File: config.mk
export PLATFORM = ihp-sg13g2
export DESIGN_NAME = mult_div_unit
export DESIGN_NICKNAME = d
export VERILOG_FILES = /design/src/rtl/mult_div_unit.sv
export SDC_FILE = /design/constraint.sdc
export NUM_CORES = 1
export LEC_CHECK = 0
export BUFFER_PORTS_ARGS = -buffer_cell sg13g2_buf_2
export CAP_MARGIN = 20
export CORE_ASPECT_RATIO = 0.8
export CORE_MARGIN = 20
export CORE_UTILIZATION = 30
export DETAILED_ROUTE_END_ITERATION = 8
export PLACE_DENSITY = 0.47
export SLEW_MARGIN = 20
export SYNTH_ARGS = -nofsm -noshare
export SYNTH_HDL_FRONTEND = slang
export SYNTH_SLANG_ARGS = --single-unit
File: constraint.sdc
create_clock -name clk -period 3.7 [get_ports clk]
set_input_delay 0.37 -clock clk [delete_from_list [all_inputs] [get_ports clk]]
set_output_delay 0.37 -clock clk [all_outputs]
set_load 0.05 [all_outputs]
File: src/rtl/mult_div_unit.sv
// Iterative 32-bit MIPS multiply/divide unit with architectural HI/LO.
// Shift-add multiply and restoring divide on operand magnitudes, 32 iterations plus one fix-up cycle.
module mult_div_unit (
  input  logic        clk,
  input  logic        n_rst,
  input  logic        start,
  input  logic [1:0]  op,
  input  logic [31:0] opa,
  input  logic [31:0] opb,
  input  logic        kill,
  input  logic        hi_wen,
  input  logic        lo_wen,
  input  logic [31:0] wdat,
  output logic        busy,
  output logic        done,
  output logic [31:0] hi,
  output logic [31:0] lo
);

  typedef enum logic [1:0] {IDLE = 2'd0, RUN = 2'd1, FIX = 2'd2} state_t;

  state_t      state_q, state_d;
  logic [4:0]  cnt_q, cnt_d;
  logic        is_div_q, sa_q, sb_q, divz_q;
  logic [31:0] opa_q, m_q;
  logic [63:0] acc_q, acc_d;
  logic [31:0] hi_q, hi_d, lo_q, lo_d;
  logic        done_q, done_d;

  logic        start_ok;
  logic        sa_in, sb_in;
  logic [31:0] mag_a, mag_b;
  logic [32:0] mul_sum;
  logic [32:0] div_shift;
  logic        div_ge;
  logic [31:0] div_rem;
  logic [63:0] prod_fix;
  logic [31:0] res_hi, res_lo;

  function automatic logic [31:0] cneg32(input logic [31:0] v, input logic neg);
    return neg ? (~v + 32'd1) : v;
  endfunction

  function automatic logic [63:0] cneg64(input logic [63:0] v, input logic neg);
    return neg ? (~v + 64'd1) : v;
  endfunction

  assign start_ok = (state_q == IDLE) && start && !kill;
  assign sa_in    = ~op[0] & opa[31];
  assign sb_in    = ~op[0] & opb[31];
  assign mag_a    = cneg32(opa, sa_in);
  assign mag_b    = cneg32(opb, sb_in);

  // acc holds {partial product high, multiplier} or {remainder, dividend/quotient}
  always_comb begin
    mul_sum   = {1'b0, acc_q[63:32]} + (acc_q[0] ? {1'b0, m_q} : 33'd0);
    div_shift = acc_q[63:31];
    div_ge    = (div_shift >= {1'b0, m_q});
    div_rem   = div_ge ? 32'(div_shift - {1'b0, m_q}) : div_shift[31:0];
  end

  always_comb begin
    cnt_d = cnt_q;
    acc_d = acc_q;
    if (start_ok) begin
      cnt_d = 5'd0;
      acc_d = {32'd0, op[1] ? mag_a : mag_b};
    end else if (state_q == RUN) begin
      cnt_d = cnt_q + 5'd1;
      acc_d = is_div_q ? {div_rem, acc_q[30:0], div_ge} : {mul_sum, acc_q[31:1]};
    end
  end

  // Sign fix-up; divide by zero bypasses the algorithm's raw output
  always_comb begin
    prod_fix = cneg64(acc_q, sa_q ^ sb_q);
    res_hi   = prod_fix[63:32];
    res_lo   = prod_fix[31:0];
    if (is_div_q) begin
      if (divz_q) begin
        res_hi = opa_q;
        res_lo = 32'hFFFF_FFFF;
      end else begin
        res_hi = cneg32(acc_q[63:32], sa_q);
        res_lo = cneg32(acc_q[31:0], sa_q ^ sb_q);
      end
    end
  end

  always_comb begin
    hi_d = hi_q;
    lo_d = lo_q;
    if (state_q == IDLE) begin
      if (hi_wen) hi_d = wdat;
      if (lo_wen) lo_d = wdat;
    end else if ((state_q == FIX) && !kill) begin
      hi_d = res_hi;
      lo_d = res_lo;
    end
  end

  always_ff @(posedge clk or negedge n_rst) begin
    if (!n_rst) begin
      state_q <= IDLE;
    end else begin
      state_q <= state_d;
    end
  end

  always_comb begin
    state_d = state_q;
    case (state_q)
      IDLE:    if (start_ok) state_d = RUN;
      RUN:     if (kill) state_d = IDLE;
               else if (cnt_q == 5'd31) state_d = FIX;
      FIX:     state_d = IDLE;
      default: state_d = IDLE;
    endcase
  end

  always_comb begin
    busy   = (state_q != IDLE);
    done_d = (state_q == FIX) && !kill;
  end

  always_ff @(posedge clk or negedge n_rst) begin
    if (!n_rst) begin
      cnt_q    <= 5'd0;
      acc_q    <= 64'd0;
      is_div_q <= 1'b0;
      sa_q     <= 1'b0;
      sb_q     <= 1'b0;
      divz_q   <= 1'b0;
      opa_q    <= 32'd0;
      m_q      <= 32'd0;
      hi_q     <= 32'd0;
      lo_q     <= 32'd0;
      done_q   <= 1'b0;
    end else begin
      cnt_q  <= cnt_d;
      acc_q  <= acc_d;
      hi_q   <= hi_d;
      lo_q   <= lo_d;
      done_q <= done_d;
      if (start_ok) begin
        is_div_q <= op[1];
        sa_q     <= sa_in;
        sb_q     <= sb_in;
        divz_q   <= op[1] && (opb == 32'd0);
        opa_q    <= opa;
        m_q      <= op[1] ? mag_b : mag_a;
      end
    end
  end

  assign done = done_q;
  assign hi   = hi_q;
  assign lo   = lo_q;

endmodule

File: ihp-sg13g2_excerpts/config.mk
# Excerpt of ihp-sg13g2/config.mk
# The design's config.mk overrides what is set with ?=.
export DONT_USE_CELLS += \
sg13g2_lgcp_1 \
sg13g2_sighold \
sg13g2_slgcp_1 \
sg13g2_dfrbp_2
export MIN_ROUTING_LAYER    ?= Metal2
export MAX_ROUTING_LAYER    ?= Metal5
File: ihp-sg13g2_excerpts/tech.lef
# Excerpt of ihp-sg13g2/lef/sg13g2_tech.lef
LAYER Metal1
  TYPE ROUTING ;
  DIRECTION HORIZONTAL ;
  PITCH 0.42 ;
  WIDTH 0.16 ;
END Metal1
LAYER Metal2
  TYPE ROUTING ;
  DIRECTION VERTICAL ;
  PITCH 0.48 ;
  WIDTH 0.20 ;
END Metal2
LAYER Metal3
  TYPE ROUTING ;
  DIRECTION HORIZONTAL ;
  PITCH 0.42 ;
  WIDTH 0.20 ;
END Metal3
LAYER Metal4
  TYPE ROUTING ;
  DIRECTION VERTICAL ;
  PITCH 0.48 ;
  WIDTH 0.20 ;
END Metal4
LAYER Metal5
  TYPE ROUTING ;
  DIRECTION HORIZONTAL ;
  PITCH 0.42 ;
  WIDTH 0.20 ;
END Metal5
# Excerpt of ihp-sg13g2/lef/sg13g2_stdcell.lef
SITE CoreSite
  CLASS CORE ;
  SIZE 0.48 BY 3.78 ;
END CoreSite
File: ihp-sg13g2_excerpts/setRC.tcl
# Excerpt of ihp-sg13g2/setRC.tcl
# Resistance in kohm and capacitance in pF, per um of wire. Final timing uses extracted values instead.
set_layer_rc -layer Metal2 -resistance 2.53519E-03 -capacitance 1.69121E-04
set_layer_rc -layer Metal3 -resistance 1.54329E-03 -capacitance 1.82832E-04
set_layer_rc -layer Metal4 -resistance 6.31424E-04 -capacitance 1.66454E-04
set_layer_rc -layer Metal5 -resistance 6.84051E-04 -capacitance 8.57431E-05
set_wire_rc -signal -resistance 2.07259E-03 -capacitance 1.73072E-04
set_wire_rc -clock -resistance 2.48603E-03 -capacitance 1.44812E-04
File: ihp-sg13g2_excerpts/cells.lib
/* An excerpt, not the whole library; the values are those that the flow read. Cells: for some kinds
   of gate, the type with the most total area after synthesis of the first run. Some cells of the
   worst setup path after synthesis of the first run are included. Delay tables are given for some
   arcs of that path, cut to the rows and columns near its slews and loads. Where several tables fit
   an arc's edges, the slowest sets its delay; tables that set no delay on this path are left out.
   Further tables are examples, with their first few index points only. Everything else is left out.
   */
/* ihp-sg13g2/lib/sg13g2_stdcell_typ_1p20V_25C.lib */
library (sg13g2_stdcell_typ_1p20V_25C) {
  delay_model : table_lookup;
  capacitive_load_unit (1,pf);
  leakage_power_unit : "1pW";
  time_unit : "1ns";
  voltage_unit : "1V";
  nom_temperature : 25;
  nom_voltage : 1.2;
  operating_conditions (sg13g2_stdcell_typ_1p20V_25C) {
    process : 1;
    temperature : 25;
    voltage : 1.2;
  }
  power_lut_template (POWER_7x7ds1) {
    variable_1 : input_transition_time;
    variable_2 : total_output_net_capacitance;
  }
  lu_table_template (TIMING_DELAY_7x7ds1) {
    variable_1 : input_net_transition;
    variable_2 : total_output_net_capacitance;
  }
  power_lut_template (passive_POWER_7x1ds1) {
    variable_1 : input_transition_time;
  }
  cell (sg13g2_a21oi_1) {
    area : 9.072;
    cell_leakage_power : 114.477;
    pin (Y) {
      direction : "output";
      function : "!((A1*A2)+B1)";
    }
    pin (A1) {
      direction : "input";
      capacitance : 0.00301392;
    }
    pin (A2) {
      direction : "input";
      capacitance : 0.00304949;
    }
    pin (B1) {
      direction : "input";
      capacitance : 0.00287829;
    }
  }
  cell (sg13g2_buf_4) {
    area : 14.5152;
    pin (X) {
      direction : "output";
      function : "A";
      timing () {
        related_pin : "A";
        timing_sense : positive_unate;
        timing_type : combinational;
        cell_fall (TIMING_DELAY_7x7ds1) {
          index_1 ("0.0186, 0.0966");
          index_2 ("0.001, 0.0936, 0.156");
          values ( \
            "0.0624446, 0.126646, 0.162059", \
            "0.0998451, 0.165055, 0.200625" \
          );
        }
      }
    }
    pin (A) {
      direction : "input";
      capacitance : 0.00370215;
    }
  }
  cell (sg13g2_dfrbpq_1) {
    area : 48.9888;
    cell_leakage_power : 510.516;
    pin (Q) {
      direction : "output";
      function : "IQ";
    }
    pin (CLK) {
      direction : "input";
      capacitance : 0.00276968;
      internal_power () {
        rise_power (passive_POWER_7x1ds1) {
          index_1 ("0.0186, 0.0966, 0.174");
          values ( \
            "0.0110468, 0.0106605, 0.0106869" \
          );
        }
      }
    }
    pin (D) {
      direction : "input";
      capacitance : 0.00141962;
    }
    pin (RESET_B) {
      direction : "input";
      capacitance : 0.00508666;
    }
    ff (IQ,IQN) {
      clear : "RESET_B'";
      clocked_on : "CLK";
      next_state : "D";
    }
  }
  cell (sg13g2_nand2b_1) {
    area : 9.072;
    pin (Y) {
      direction : "output";
      function : "!(!A_N*B)";
      timing () {
        related_pin : "B";
        timing_sense : negative_unate;
        timing_type : combinational;
        cell_fall (TIMING_DELAY_7x7ds1) {
          index_1 ("0.0186, 0.0966");
          index_2 ("0.001, 0.0234");
          values ( \
            "0.0378554, 0.132506", \
            "0.0611691, 0.167966" \
          );
        }
      }
    }
    pin (A_N) {
      direction : "input";
      capacitance : 0.00224218;
    }
    pin (B) {
      direction : "input";
      capacitance : 0.00302537;
    }
  }
  cell (sg13g2_nor2_1) {
    area : 7.2576;
    cell_leakage_power : 82.9235;
    pin (Y) {
      direction : "output";
      function : "!(A+B)";
    }
    pin (A) {
      direction : "input";
      capacitance : 0.00304068;
    }
    pin (B) {
      direction : "input";
      capacitance : 0.00291906;
    }
  }
  cell (sg13g2_nor3_2) {
    area : 16.3296;
    pin (Y) {
      direction : "output";
      function : "!(A+B+C)";
      timing () {
        related_pin : "C";
        timing_sense : negative_unate;
        timing_type : combinational;
        cell_rise (TIMING_DELAY_7x7ds1) {
          index_1 ("0.0966, 0.174, 0.3294");
          index_2 ("0.001, 0.0468");
          values ( \
            "0.0695274, 0.282839", \
            "0.0837911, 0.313448", \
            "0.103388, 0.372808" \
          );
        }
      }
    }
    pin (A) {
      direction : "input";
      capacitance : 0.00575969;
    }
    pin (B) {
      direction : "input";
      capacitance : 0.0057518;
    }
    pin (C) {
      direction : "input";
      capacitance : 0.00557185;
    }
  }
  cell (sg13g2_o21ai_1) {
    area : 9.072;
    cell_leakage_power : 126.64;
    pin (Y) {
      direction : "output";
      function : "!((A1+A2)*B1)";
      timing () {
        related_pin : "A2";
        timing_sense : negative_unate;
        timing_type : combinational;
        cell_rise (TIMING_DELAY_7x7ds1) {
          index_1 ("0.0186, 0.0966");
          index_2 ("0.001, 0.0234, 0.039");
          values ( \
            "0.0584838, 0.216364, 0.323736", \
            "0.0878974, 0.251992, 0.359716" \
          );
        }
      }
      internal_power () {
        related_pin : "B1";
        rise_power (POWER_7x7ds1) {
          index_1 ("0.0186, 0.0966, 0.174");
          index_2 ("0.001, 0.0234, 0.039");
          values ( \
            "0.00172614, 0.00224959, 0.00224182", \
            "0.00156982, 0.00200902, 0.00204874", \
            "0.00172095, 0.00186158, 0.00200056" \
          );
        }
      }
    }
    pin (A1) {
      direction : "input";
      capacitance : 0.00337155;
    }
    pin (A2) {
      direction : "input";
      capacitance : 0.0033406;
    }
    pin (B1) {
      direction : "input";
      capacitance : 0.00320963;
    }
  }
  cell (sg13g2_xnor2_1) {
    area : 14.5152;
    cell_leakage_power : 194.767;
    pin (Y) {
      direction : "output";
      function : "!(A^B)";
    }
    pin (A) {
      direction : "input";
      capacitance : 0.00562179;
    }
    pin (B) {
      direction : "input";
      capacitance : 0.00508831;
    }
  }
  cell (sg13g2_xor2_1) {
    area : 14.5152;
    pin (X) {
      direction : "output";
      function : "(A^B)";
      timing () {
        related_pin : "B";
        timing_sense : positive_unate;
        timing_type : combinational;
        when : "!A";
        cell_rise (TIMING_DELAY_7x7ds1) {
          index_1 ("0.0186, 0.0966");
          index_2 ("0.001, 0.0234");
          values ( \
            "0.0748588, 0.203347", \
            "0.106176, 0.236836" \
          );
        }
      }
    }
    pin (A) {
      direction : "input";
      capacitance : 0.00574527;
    }
    pin (B) {
      direction : "input";
      capacitance : 0.00513561;
    }
  }
}
# Yosys cells after proc, flatten, opt, wreduce, memory -nomap -nowiden
# Index checks and enable logic that the tools add are counted.
# classes
n_reduce_logical	13
n_bitwise	9
multipliers	0
eq_ne	7
order_cmp	1
n_shift	0
n_mux	28
addsub	8
div	0
# op_table
op	n
$mux 32	18
$mux 64	4
$add 32x1->32 const B	4
$not 32->32	4
$add 64x1->64 const B	1
$not 64->64	1
$add 32x32->33	1
$ge 33x32->1	1
$logic_not 32->1	1
$sub 32x32->32	1
$mux 5	2
$mux 2	3
$ne 2x2->1 const B	3
$reduce_and 2->1	3
$reduce_bool 2->1	3
$add 5x1->5 const B	1
$eq 5x5->1 const B	1
$logic_and 1x1->1	4
$pmux 2 s2	1
$ne 3x2->1 const B	1
$and 1x1->1	2
$eq 2x1->1 const B	1
$eq 2x2->1 const B	1
$logic_not 2->1	1
other kinds (3)	3
# totals
n_memories	0
in_bits	104
latch_bits	0
word_cells	78
mem_bits_ro	0
out_inout_bits	66
ramBits	0
regBits	204

# Logic depth before layout (Yosys ltp)
# Gate-level depths: netlist of the first run.
# logic_depth
depth_word	7
depth_mapped	21
ltp_nobuf	15

# Least setup slack after synthesis of the first run
# OpenSTA, ideal clock, no wires.
# synth_path
kind	input-to-reg
start	input opa[0]
end	register acc_q[30]
slack_ps	1149
t_arrival_ps	2425
required_time_ps	3574
n_path_buf	4
cell_stages	19
setup_time_ps	126
path_cell_list	buf_4 > or4_1 > buf_4 > nor4_2 > nand4_1 > buf_2 > nor4_2 > nand3b_1 > nor3_2 > nor2b_1 > nor2b_2 > nand2b_1 > or2_1 > buf_2 > o21ai_1 > xor2_1 > nand2_1 > o21ai_1 > o21ai_1
# synth_via
elab_chain_len	5
# synth_lines
element	line	rtl
start: declaration	8	input logic [31:0] opa,
$not 32->32	41	return neg ? (~v + 32'd1) : v;
$add 32x1->32	41	
$mux 32	41	
$mux 32	67	acc_d = {32'd0, op[1] ? mag_a : mag_b};
$mux 64	65	if (start_ok) begin
end signal: assignment	129	acc_q <= 64'd0;
end signal: assignment	141	acc_q <= acc_d;
end: declaration	26	logic [63:0] acc_q, acc_d;
# No other way between the ends.
# A chain may end at the register's enable or synchronous reset.

# Final worst setup path of the first run
# layout_path
start	register acc_q[0]
end	register acc_q[62]
# layout_via
elab_chain_len	5
# layout_lines
element	line	rtl
$mux 32	56	mul_sum = {1'b0, acc_q[63:32]} + (acc_q[0] ? {1'b0, m_q} : 33'd0);
$add 32x32->33	56	
$mux 64	70	acc_d = is_div_q ? {div_rem, acc_q[30:0], div_ge} : {mul_sum, acc_q[31:1]};
$mux 64	68	end else if (state_q == RUN) begin
$mux 64	65	
# No other way between the ends. The select of a mux whose other input is x is not followed.

# Use of the excerpt's cells after synthesis of the first run
# synth_cells_by_type
cell	n	area_um2
dfrbpq_1	204	9993.7
o21ai_1	364	3302.2
a21oi_1	260	2358.7
xnor2_1	157	2278.9
nor2_1	278	2017.6
xor2_1	58	841.9
nand2b_1	59	535.2
buf_4	22	319.3
nor3_2	4	65.3
other types (26)	1225	11242.9
total	2631	32955.8

# Cell delays on the worst setup path before layout of the first run
# OpenSTA, ideal clock, no wires.
# synth_launch
kind	input-to-reg
input_arrival_ns	0.3700
# synth_arcs
cell	arc	edge_in_out	in_slew_ns	fanout	load_cap_pF	cell_delay_ns
buf_4	A to X	fall to fall	0.0000	6	0.0165	0.0642
or4_1	A to X	fall to fall	0.0270	1	0.0036	0.1990
buf_4	A to X	fall to fall	0.0438	4	0.0145	0.0839
nor4_2	C to Y	fall to rise	0.0270	4	0.0123	0.1620
nand4_1	B to Y	rise to fall	0.1650	1	0.0026	0.1271
buf_2	A to X	fall to fall	0.0844	4	0.0138	0.1092
nor4_2	C to Y	fall to rise	0.0362	4	0.0122	0.1639
nand3b_1	B to Y	rise to fall	0.1656	3	0.0114	0.1694
nor3_2	C to Y	fall to rise	0.1327	2	0.0053	0.0969
nor2b_1	B_N to Y	rise to rise	0.0868	2	0.0057	0.1289
nor2b_2	B_N to Y	rise to rise	0.0663	2	0.0061	0.1170
nand2b_1	B to Y	rise to fall	0.0450	2	0.0047	0.0622
or2_1	B to X	fall to fall	0.0445	1	0.0026	0.1012
buf_2	A to X	fall to fall	0.0272	3	0.0088	0.0756
o21ai_1	A2 to Y	fall to rise	0.0274	1	0.0052	0.0916
xor2_1	B to X	rise to rise	0.0902	2	0.0061	0.1332
nand2_1	B to Y	rise to fall	0.0782	1	0.0031	0.0636
o21ai_1	B1 to Y	fall to rise	0.0538	1	0.0035	0.0467
o21ai_1	A2 to Y	rise to fall	0.0780	1	0.0014	0.0590
# synth_capture
t_arrival_ns	2.4248
required_time_ns	3.5736
slack_ns	1.1488

==> results.md, run 1 <==
* DR DRC count at 0
* TritonCTS clock tree: done
* Clock transition at path regs at 30 ps
* Worst r2r path cells at 20
* Worst-margin pin slew at 611 ps
* Most common cell after layout, fill and taps aside: o21ai_1
* Worst Hold End: state_q[1]
* Io pins at 170
* R2r setup slk at 490 ps
* Critical Path RT at 3840 ps
* Initial antenna violation count at 0
* Pre-CTS WS at 513 ps
* Largest net degree at the start of global routing at 9
* CTS root buf: buf_16
* Final WL at 103 mm
* Seq cells post-synth at 204
* Minimum clock period at 3210 ps
* Routed via count at 18,900
* Startpoint Class: flip-flop
* Internal power at 6.72 mW
* Crit Reg-Reg Startpoint: acc_q[0]
* Die X at 411 µm
* Tap Count at 0
* Setup ws final at 489 ps
* Fin crit share at 86.8%
* Syn nets at 2,735
* DR WL Metal3 at 52.3 mm
* PortBufs at 169
* Syn-to-layout area delta at 7.51%
* Fillers at 7,324
* Maximum clock rate at 311 MHz
* Clock power frac at 18.9%
* Hold Fails Final Rpt at 0
* First-pass GRT wire length at 149 mm
* YS warnings at 1
* Slew headroom at 75.6%
* Cells after Synth at 2,631
* Pwr/cell area at 309 nW/µm²
* Total GRT Usage at 9.42%
* Peak VDD IR at 3450 µV
* Arrival @ worst endpoint at 3350 ps
* Area of the mapped netlist at 33,000 µm²
* Highest-count cells in the layout ignoring fill and taps: 364 x o21ai_1, 292 x buf_1, 278 x nor2_1
* Max-cap viol count at 0
* Placer Congestion at 0.533
* H-tree lvl count at 2
* 1st-pass router iterations at 5
* Seq/Total Area, Yosys at 30.3%
* Grt total ovfl at 0
* CTS Buffer Depth at 3
* Worst-path maximum fanout at 8
* Hold Path Origin: kill
* Top-area cell type share of the netlist area at 30.3%
* Clock Sinks at 204
* Hold Path Cell Cnt at 2
* CTS Hold Bufs at 0
* Flop pwr share at 38.7%
* Count of cell types in the netlist at 35
* Top Metal Used: Metal5
* Routed WL per cell at 36.9 µm
* Synth Flop Type: dfrbpq_1
* Min-Delay Path Class: in2reg
* Sw Share at 38.5%
* Final setup viols at 0
* Vias in the first global route at 19,200
* Post-synth top area cell: dfrbpq_1
* Avg Vias per Cell at 6.74
* Sequential Area at 9990 µm²
* Core area at 108,000 µm²
* Multi-input logic area at 19,600 µm²
* Kind of critical path: reg2reg
* ANT nets after route at 0
* Total CTS buffers at 31
* Min Hold Slack at 253 ps
* Largest cells by area after synthesis: dfrbpq_1 30%, o21ai_1 10%, a21oi_1 7.2%, xnor2_1 6.9%, nor2_1 6.1%
* Die ar. at 138,000 µm²
* Kind of end point of the critical path: flip-flop
* Worst clock skew at 11.1 ps
* Setup TNS at 0 ps
* Gate power share at 42.5%
* Worst skew pair latency at 270 ps
* DP HPWL at 87.1 mm
* Outcome: completed
* Post-CTS Setup Inserts at 0
* Initial DRC count at 1,033
* CTS resizes at 0
* Max-fanout violation count at 0
* Leakage at 4640 nW
* Switching power at 4.22 mW
* Metal2 WL at 47.6 mm
* Routed wl Metal4 at 3.33 mm
* Antenna Cells at 0
* Fin. max-slew vios at 0
* Avg Cell Area, Syn at 12.5 µm²
* RSZ-0062 raised after global routing: no
* FF-to-FF End: acc_q[62]
* Die H at 336 µm
* Initial Util at 30.6%
* Net count, final at 2,904
* Share of cells above drive strength 1 at 8.32%
* # rows at 77
[worst max-delay path by stage]
stage                    from        end  slack (ps)  cells after the start
global placement    acc_q[36]  acc_q[52]         540                     18
CTS                 acc_q[36]  acc_q[52]         510                     18
floorplan              opa[0]  acc_q[30]        1150                     19
finish               acc_q[0]  acc_q[62]         490                     20
detailed placement  acc_q[36]  acc_q[52]         510                     18
global route        acc_q[37]     hi[31]         100                     15
[sequential cells by signal, indices dropped and copies added, names as in the netlist, 2 cells and up]
register,count
m_q,32
cnt_q,5
lo,32
state_q,2
hi,32
acc_q,64
opa_q,32
[worst max-delay path: stages, from the launching register on]
cell and delay [ps]:
dfrbpq_1 310, buf_2 190, buf_2 150, buf_1 160
buf_1 200, buf_1 200, buf_1 190, nand4_1 170
nand3_1 100, a221oi_1 90, o21ai_1 170, nor2_1 60
o21ai_1 100, nand4_1 130, nand3b_1 160, nor3_1 70
or4_1 250, nand3_1 60, nand3_1 90, a221oi_1 160
o21ai_1 60
[metrics by stage]
| stage | utilization (%) | instance area (µm²) | power (mW) | cells |
|---|---|---|---|---|
| 6_report | 32.9 | 35400 | 10.9 | 2801 |
| 5_1_grt | 32.9 | 35400 | 11.6 | 2801 |
| 4_1_cts | 32.9 | 35400 | 10.9 | 2801 |
| 3_5_place_dp | 31.5 | 33900 | 8.85 | 2767 |
| 3_3_place_gp | 31.5 | 33900 | 8.82 | 2767 |
| 2_1_floorplan | - | 33000 | 7.50 | 2631 |
[metal layers]
| layer | global-route usage [%] | up-vias |
|---|---|---|
| Metal5 | 0 | - |
| Metal4 | 0.380 | 11 |
| Metal3 | 17.4 | 475 |
| Metal2 | 20.1 | 9021 |
| Metal1 | - | 9378 |
[cell usage after synthesis (13+ instances only)]
master,n
o21ai_1,364
nor2_1,278
buf_1,265
a21oi_1,260
nand2_1,240
dfrbpq_1,204
xnor2_1,157
inv_1,105
a21o_1,73
a22oi_1,73
nand3_1,70
and2_1,60
a221oi_1,59
nand2b_1,59
xor2_1,58
nor2b_1,53
nor3_1,45
buf_2,41
mux2_1,33
buf_4,22
or2_1,21
nand4_1,19
nor4_1,13
[logic make-up (layout without fill, tap and decap cells)]
kind of cell | count (synthesis) | in the layout | share of synthesized area (%)
buffers and inverters | 440 | 610 | 10.2
multiplexers | 33 | 33 | 1.82
flip-flops | 204 | 204 | 30.3
AND/OR/NAND/NOR | 910 | 910 | 23.2
XOR/XNOR | 215 | 215 | 9.47
AO/OA/AOI/OAI | 829 | 829 | 25.0
[power by group through the flow]
stage / sequential (mW) / clock, mW / combinational, mW
2_1_floorplan: 4.11 / 0 / 3.39
3_3_place_gp: 4.25 / 0 / 4.57
3_5_place_dp: 4.26 / 0 / 4.59
4_1_cts: 4.24 / 2.06 / 4.61
5_1_grt: 4.31 / 2.15 / 5.11
6_report: 4.23 / 2.07 / 4.65
[cell type report]
class	instances	share of cell area, %
multi-input combinational	1987	55.4
sequential	204	28.2
timing repair buffer	471	10.6
clock buffer	33	4.22
inverter	105	1.61
clock inverter	1	0.0307
(Power assumes the default switching activity.)
==> run 2: changes to the inputs <==
==> constraint.sdc (replaced) <==
create_clock -name clk -period 3.6 [get_ports clk]
set_input_delay 0.36 -clock clk [delete_from_list [all_inputs] [get_ports clk]]
set_output_delay 0.36 -clock clk [all_outputs]
set_load 0.05 [all_outputs]
==> results.md, run 2 (synthesis gave the netlist of run 1 again) <==
* Critical Path RT at 3740 ps
* Peak VDD IR at 6670 µV
* ANT nets after route at 0
* Outcome: completed
* Slew headroom at 72.8%
* # rows at 77
* Most common cell after layout, fill and taps aside: o21ai_1
* Worst-margin pin slew at 683 ps
* Core area at 108,000 µm²
* Grt total ovfl at 0
* Syn-to-layout area delta at 7.76%
* Max-cap viol count at 0
* Fin crit share at 91.9%
* Routed WL per cell at 36.6 µm
* Antenna Cells at 0
* 1st-pass router iterations at 5
* Worst clock skew at 13.5 ps
* Arrival @ worst endpoint at 3450 ps
* CTS Buffer Depth at 3
* Leakage at 4650 nW
* RSZ-0062 raised after global routing: no
* Net count, final at 2,912
* Total GRT Usage at 9.41%
* Placer Congestion at 0.535
* Worst-path maximum fanout at 8
* Initial antenna violation count at 0
* DR DRC count at 0
* Clock transition at path regs at 30 ps
* Min-Delay Path Class: in2reg
* CTS Hold Bufs at 0
* Hold Fails Final Rpt at 0
* First-pass GRT wire length at 149 mm
* Avg Vias per Cell at 6.72
* Vias in the first global route at 19,200
* Share of cells above drive strength 1 at 8.37%
* Fin. max-slew vios at 0
* Kind of critical path: reg2reg
* Final WL at 103 mm
* Die H at 336 µm
* Initial Util at 30.6%
* Worst skew pair latency at 270 ps
* CTS resizes at 0
* Setup TNS at 0 ps
* CTS root buf: buf_16
* Fillers at 7,300
* Largest net degree at the start of global routing at 9
* Final design utilization at 33.0%
* Kind of end point of the critical path: flip-flop
* Clock Sinks at 204
* TritonCTS clock tree: done
* H-tree lvl count at 2
* Initial DRC count at 1,164
* Total CTS buffers at 31
* Largest register FFs at 64
* Startpoint Class: flip-flop
* Highest-count cells in the layout ignoring fill and taps: 364 x o21ai_1, 298 x buf_1, 278 x nor2_1
* Die ar. at 138,000 µm²
* Post-CTS Setup Inserts at 0
* Most flop-heavy register: acc_q
* Tap Count at 0
* Final setup viols at 0
* Routed via count at 18,900
* Maximum clock rate at 302 MHz
* PortBufs at 169
* Pwr/cell area at 318 nW/µm²
* Io pins at 170
* Max-fanout violation count at 0
* Minimum clock period at 3310 ps
* DP HPWL at 86.7 mm
* Die X at 411 µm
run 2: cell count changes in the layout (fill, tap and decap cells not counted):
| cell | change |
|---|---|
| buf_1 | +6 |
| buf_4 | +1 |
| buf_8 | +1 |
run 2: final timing paths:
| check | from | end | slack [ps] | cells past startpoint |
|---|---|---|---|---|
| setup / recovery | acc_q[32] | hi[30] | 290 | 16 |
| hold / removal | kill | state_q[1] | 230 | 2 |
| setup reg to reg | acc_q[32] | hi[30] | 290 | 16 |
| hold reg to reg | m_q[8] | m_q[8] | 290 | 2 |
| max in group asynchronous | n_rst | hi[1] | 2080 | 6 |
| min in group asynchronous | n_rst | acc_q[27] | 380 | 1 |
run 2: power by group:
| group | internal, mW | switching (mW) |
|---|---|---|
| Combinational | 1.76 | 3.09 |
| Clock | 1.34 | 0.771 |
| Sequential | 3.84 | 0.479 |
| Total | 6.94 | 4.34 |
run 2: through the flow:
step	hold WS (ps)	worst slack, ps	cells	power (mW)	area [µm²]
6_report	234	290	2809	11.3	35500
3_3_place_gp	277	365	2775	9.10	34000
4_1_cts	175	420	2809	11.2	35500
2_1_floorplan	264	1060	2631	7.71	33000
5_1_grt	185	80.6	2809	11.9	35500
3_5_place_dp	279	360	2775	9.13	34000
run 2: layout make-up:
class                   count  area, µm²  share of cell area, %
multi-input cells        1987      19600                   55.2
flip-flops and latches    204       9990                   28.1
repair buffers            479       3830                   10.8
clock buffers              33       1500                   4.21
inverters                 105        572                   1.61
clock inverters             1       10.9                 0.0307
run 2: critical path, cell delays in order, from the launching register on:
cell	delay, ps
dfrbpq_1	240
buf_1	230
or2_1	170
nor4_2	230
nand3_1	310
nor4_2	250
and2_1	230
nand2_2	150
nor3_2	240
nand3_1	290
nor2_2	140
nand2_2	120
a21o_1	140
a21oi_1	80
a221oi_1	90
a21oi_1	170
a21oi_1	100
run 2: layer usage:
layer / track usage (%) / vias up / wire length (µm)
Metal1: - / 9370 / -
Metal2: 20.5 / 8995 / 47700
Metal3: 17.3 / 495 / 51600
Metal4: 0.138 / 17 / 3320
Metal5: 0 / - / 254
==> run 3: changes to the inputs <==
--- a/config.mk
+++ b/config.mk
@@ -9,9 +9,9 @@
 export CAP_MARGIN = 20
 export CORE_ASPECT_RATIO = 0.8
 export CORE_MARGIN = 20
-export CORE_UTILIZATION = 30
+export CORE_UTILIZATION = 38
 export DETAILED_ROUTE_END_ITERATION = 8
-export PLACE_DENSITY = 0.47
+export PLACE_DENSITY = 0.57
 export SLEW_MARGIN = 20
 export SYNTH_ARGS = -nofsm -noshare
 export SYNTH_HDL_FRONTEND = slang
==> results.md, run 3 (synthesis gave the netlist of run 1 again) <==
* Placer Congestion at 0.552
* Most common cell after layout, fill and taps aside: o21ai_1
* CTS root buf: buf_16
* Initial DRC count at 1,304
* Pwr/cell area at 315 nW/µm²
* Highest-count cells in the layout ignoring fill and taps: 364 x o21ai_1, 293 x buf_1, 278 x nor2_1
* Total GRT Usage at 10.8%
* Critical Path RT at 3730 ps
* Post-CTS Setup Inserts at 0
* CP most frequent cell: a221oi_1
* Sw Share at 38.1%
* Pre-CTS WS at 547 ps
* Fillers at 5,480
* Gate power share at 42.3%
* Min Hold Slack at 226 ps
* Area after DPL at 33,900 µm²
* Grt total ovfl at 0
* DR WL Metal3 at 47.2 mm
* Final design utilization at 41.9%
* Vias in the first global route at 18,800
* ANT nets after route at 0
* Largest register FFs at 64
* Worst clock skew at 10.0 ps
* Final setup viols at 0
* Largest net degree at the start of global routing at 9
* Worst-path maximum fanout at 8
* Tap Count at 0
* Clock power frac at 18.8%
* Peak per-stage delay on the critical path at 300 ps
* Leakage at 3210 nW
* Top Metal Used: Metal5
* CTS Hold Bufs at 0
* Metal2 WL at 44.9 mm
* Outcome: completed
* Clock Sinks at 204
* Worst skew pair latency at 260 ps
* Routed wl Metal4 at 4.11 mm
* Startpoint Class: flip-flop
* Internal power at 6.92 mW
* Net count, final at 2,905
* Fin crit share at 88.0%
* Max-fanout violation count at 0
* Worst-margin pin slew at 566 ps
* Final WL at 96.4 mm
* Final instance area at 35,400 µm²
* Switching power at 4.25 mW
* Flop pwr share at 38.9%
* TritonCTS clock tree: done
* Max-cap viol count at 0
* Slew headroom at 77.4%
* DP HPWL at 81.0 mm
* Share of cells above drive strength 1 at 8.32%
* R2r setup slk at 430 ps
* Maximum clock rate at 316 MHz
* RSZ-0062 raised after global routing: no
* Die ar. at 112,000 µm²
* Arrival @ worst endpoint at 3300 ps
* Minimum clock period at 3170 ps
* Most flop-heavy register: acc_q
* DR DRC count at 0
* PortBufs at 169
* Kind of critical path: reg2reg
* Hold Fails Final Rpt at 0
* Cell with the largest stage delay on the worst path: a221oi_1
* Die H at 303 µm
* Syn-to-layout area delta at 7.54%
* 1st-pass router iterations at 5
* Routed WL per cell at 34.4 µm
* Setup TNS at 0 ps
* Multi-input logic area at 19,600 µm²
* Total CTS buffers at 31
* # rows at 68
* # placed instances at 2,768
* Io pins at 170
* Kind of end point of the critical path: flip-flop
* Final cell count without fillers at 2,802
* Antenna Cells at 0
* Peak VDD IR at 10,900 µV
* Die X at 369 µm
* Clock transition at path regs at 30 ps
* Crit path cell chain: buf_2 > buf_1 > buf_1 > nand2_1 > a221oi_1 > nor2_1 > nor3_1 > a221oi_1 > or4_1 > a221oi_1 > nand3b_1 > nor3_1 > or4_1 > nand3_1 > nand3_1 > a221oi_1 > o21ai_1
* Core area at 84,500 µm²
* Fin. max-slew vios at 0
* Routed via count at 19,000
* H-tree lvl count at 2
* Avg Vias per Cell at 6.79
* Total power at 11.2 mW
* Sequential Area at 9990 µm²
* First-pass GRT wire length at 141 mm
* Initial antenna violation count at 0
* Setup ws final at 432 ps
* CTS resizes at 0
* CTS Buffer Depth at 3
* Min-Delay Path Class: in2reg
* Initial Util at 39.0%
==> run 3: critical path: cells and delay by family (launching register included) <==
family,cells,cell delay [ps]
and+or+nand+nor,9,1380
AOI/OAI and AO/OA,5,930
buffers and inverters,3,460
DFF,1,280
==> run 3: power by group through the flow <==
stage	Sequential [mW]	Clock [mW]	Combinational [mW]
after floorplan	4.23	0	3.48
after global placement	4.34	0	4.60
after detailed placement	4.36	0	4.64
after CTS	4.33	2.10	4.66
after global routing	4.40	2.18	5.18
final	4.34	2.10	4.73
==> run 3: path summary, 6_finish.rpt <==
kind,cells past startpoint,from,end
min in group asynchronous,1,n_rst,acc_q[58]
worst max-delay path,17,acc_q[0],acc_q[62]
worst min register to register,2,m_q[23],m_q[23]
worst min-delay path,2,kill,state_q[1]
max in group asynchronous,5,n_rst,acc_q[1]
worst max register to register,17,acc_q[0],acc_q[62]
==> run 3: final cells by class <==
| cell class | count | share of cell area [%] |
|---|---|---|
| clock inverter | 1 | 0.0307 |
| multi-input combinational | 1987 | 55.3 |
| sequential | 204 | 28.2 |
| clock buffer | 33 | 4.22 |
| timing repair buffer | 472 | 10.6 |
| inverter | 105 | 1.61 |
==> run 3: layer usage <==
layer	vias up	GRT usage (%)
Metal1	9369	-
Metal2	9011	23.9
Metal3	622	19.5
Metal4	21	0.404
Metal5	-	0
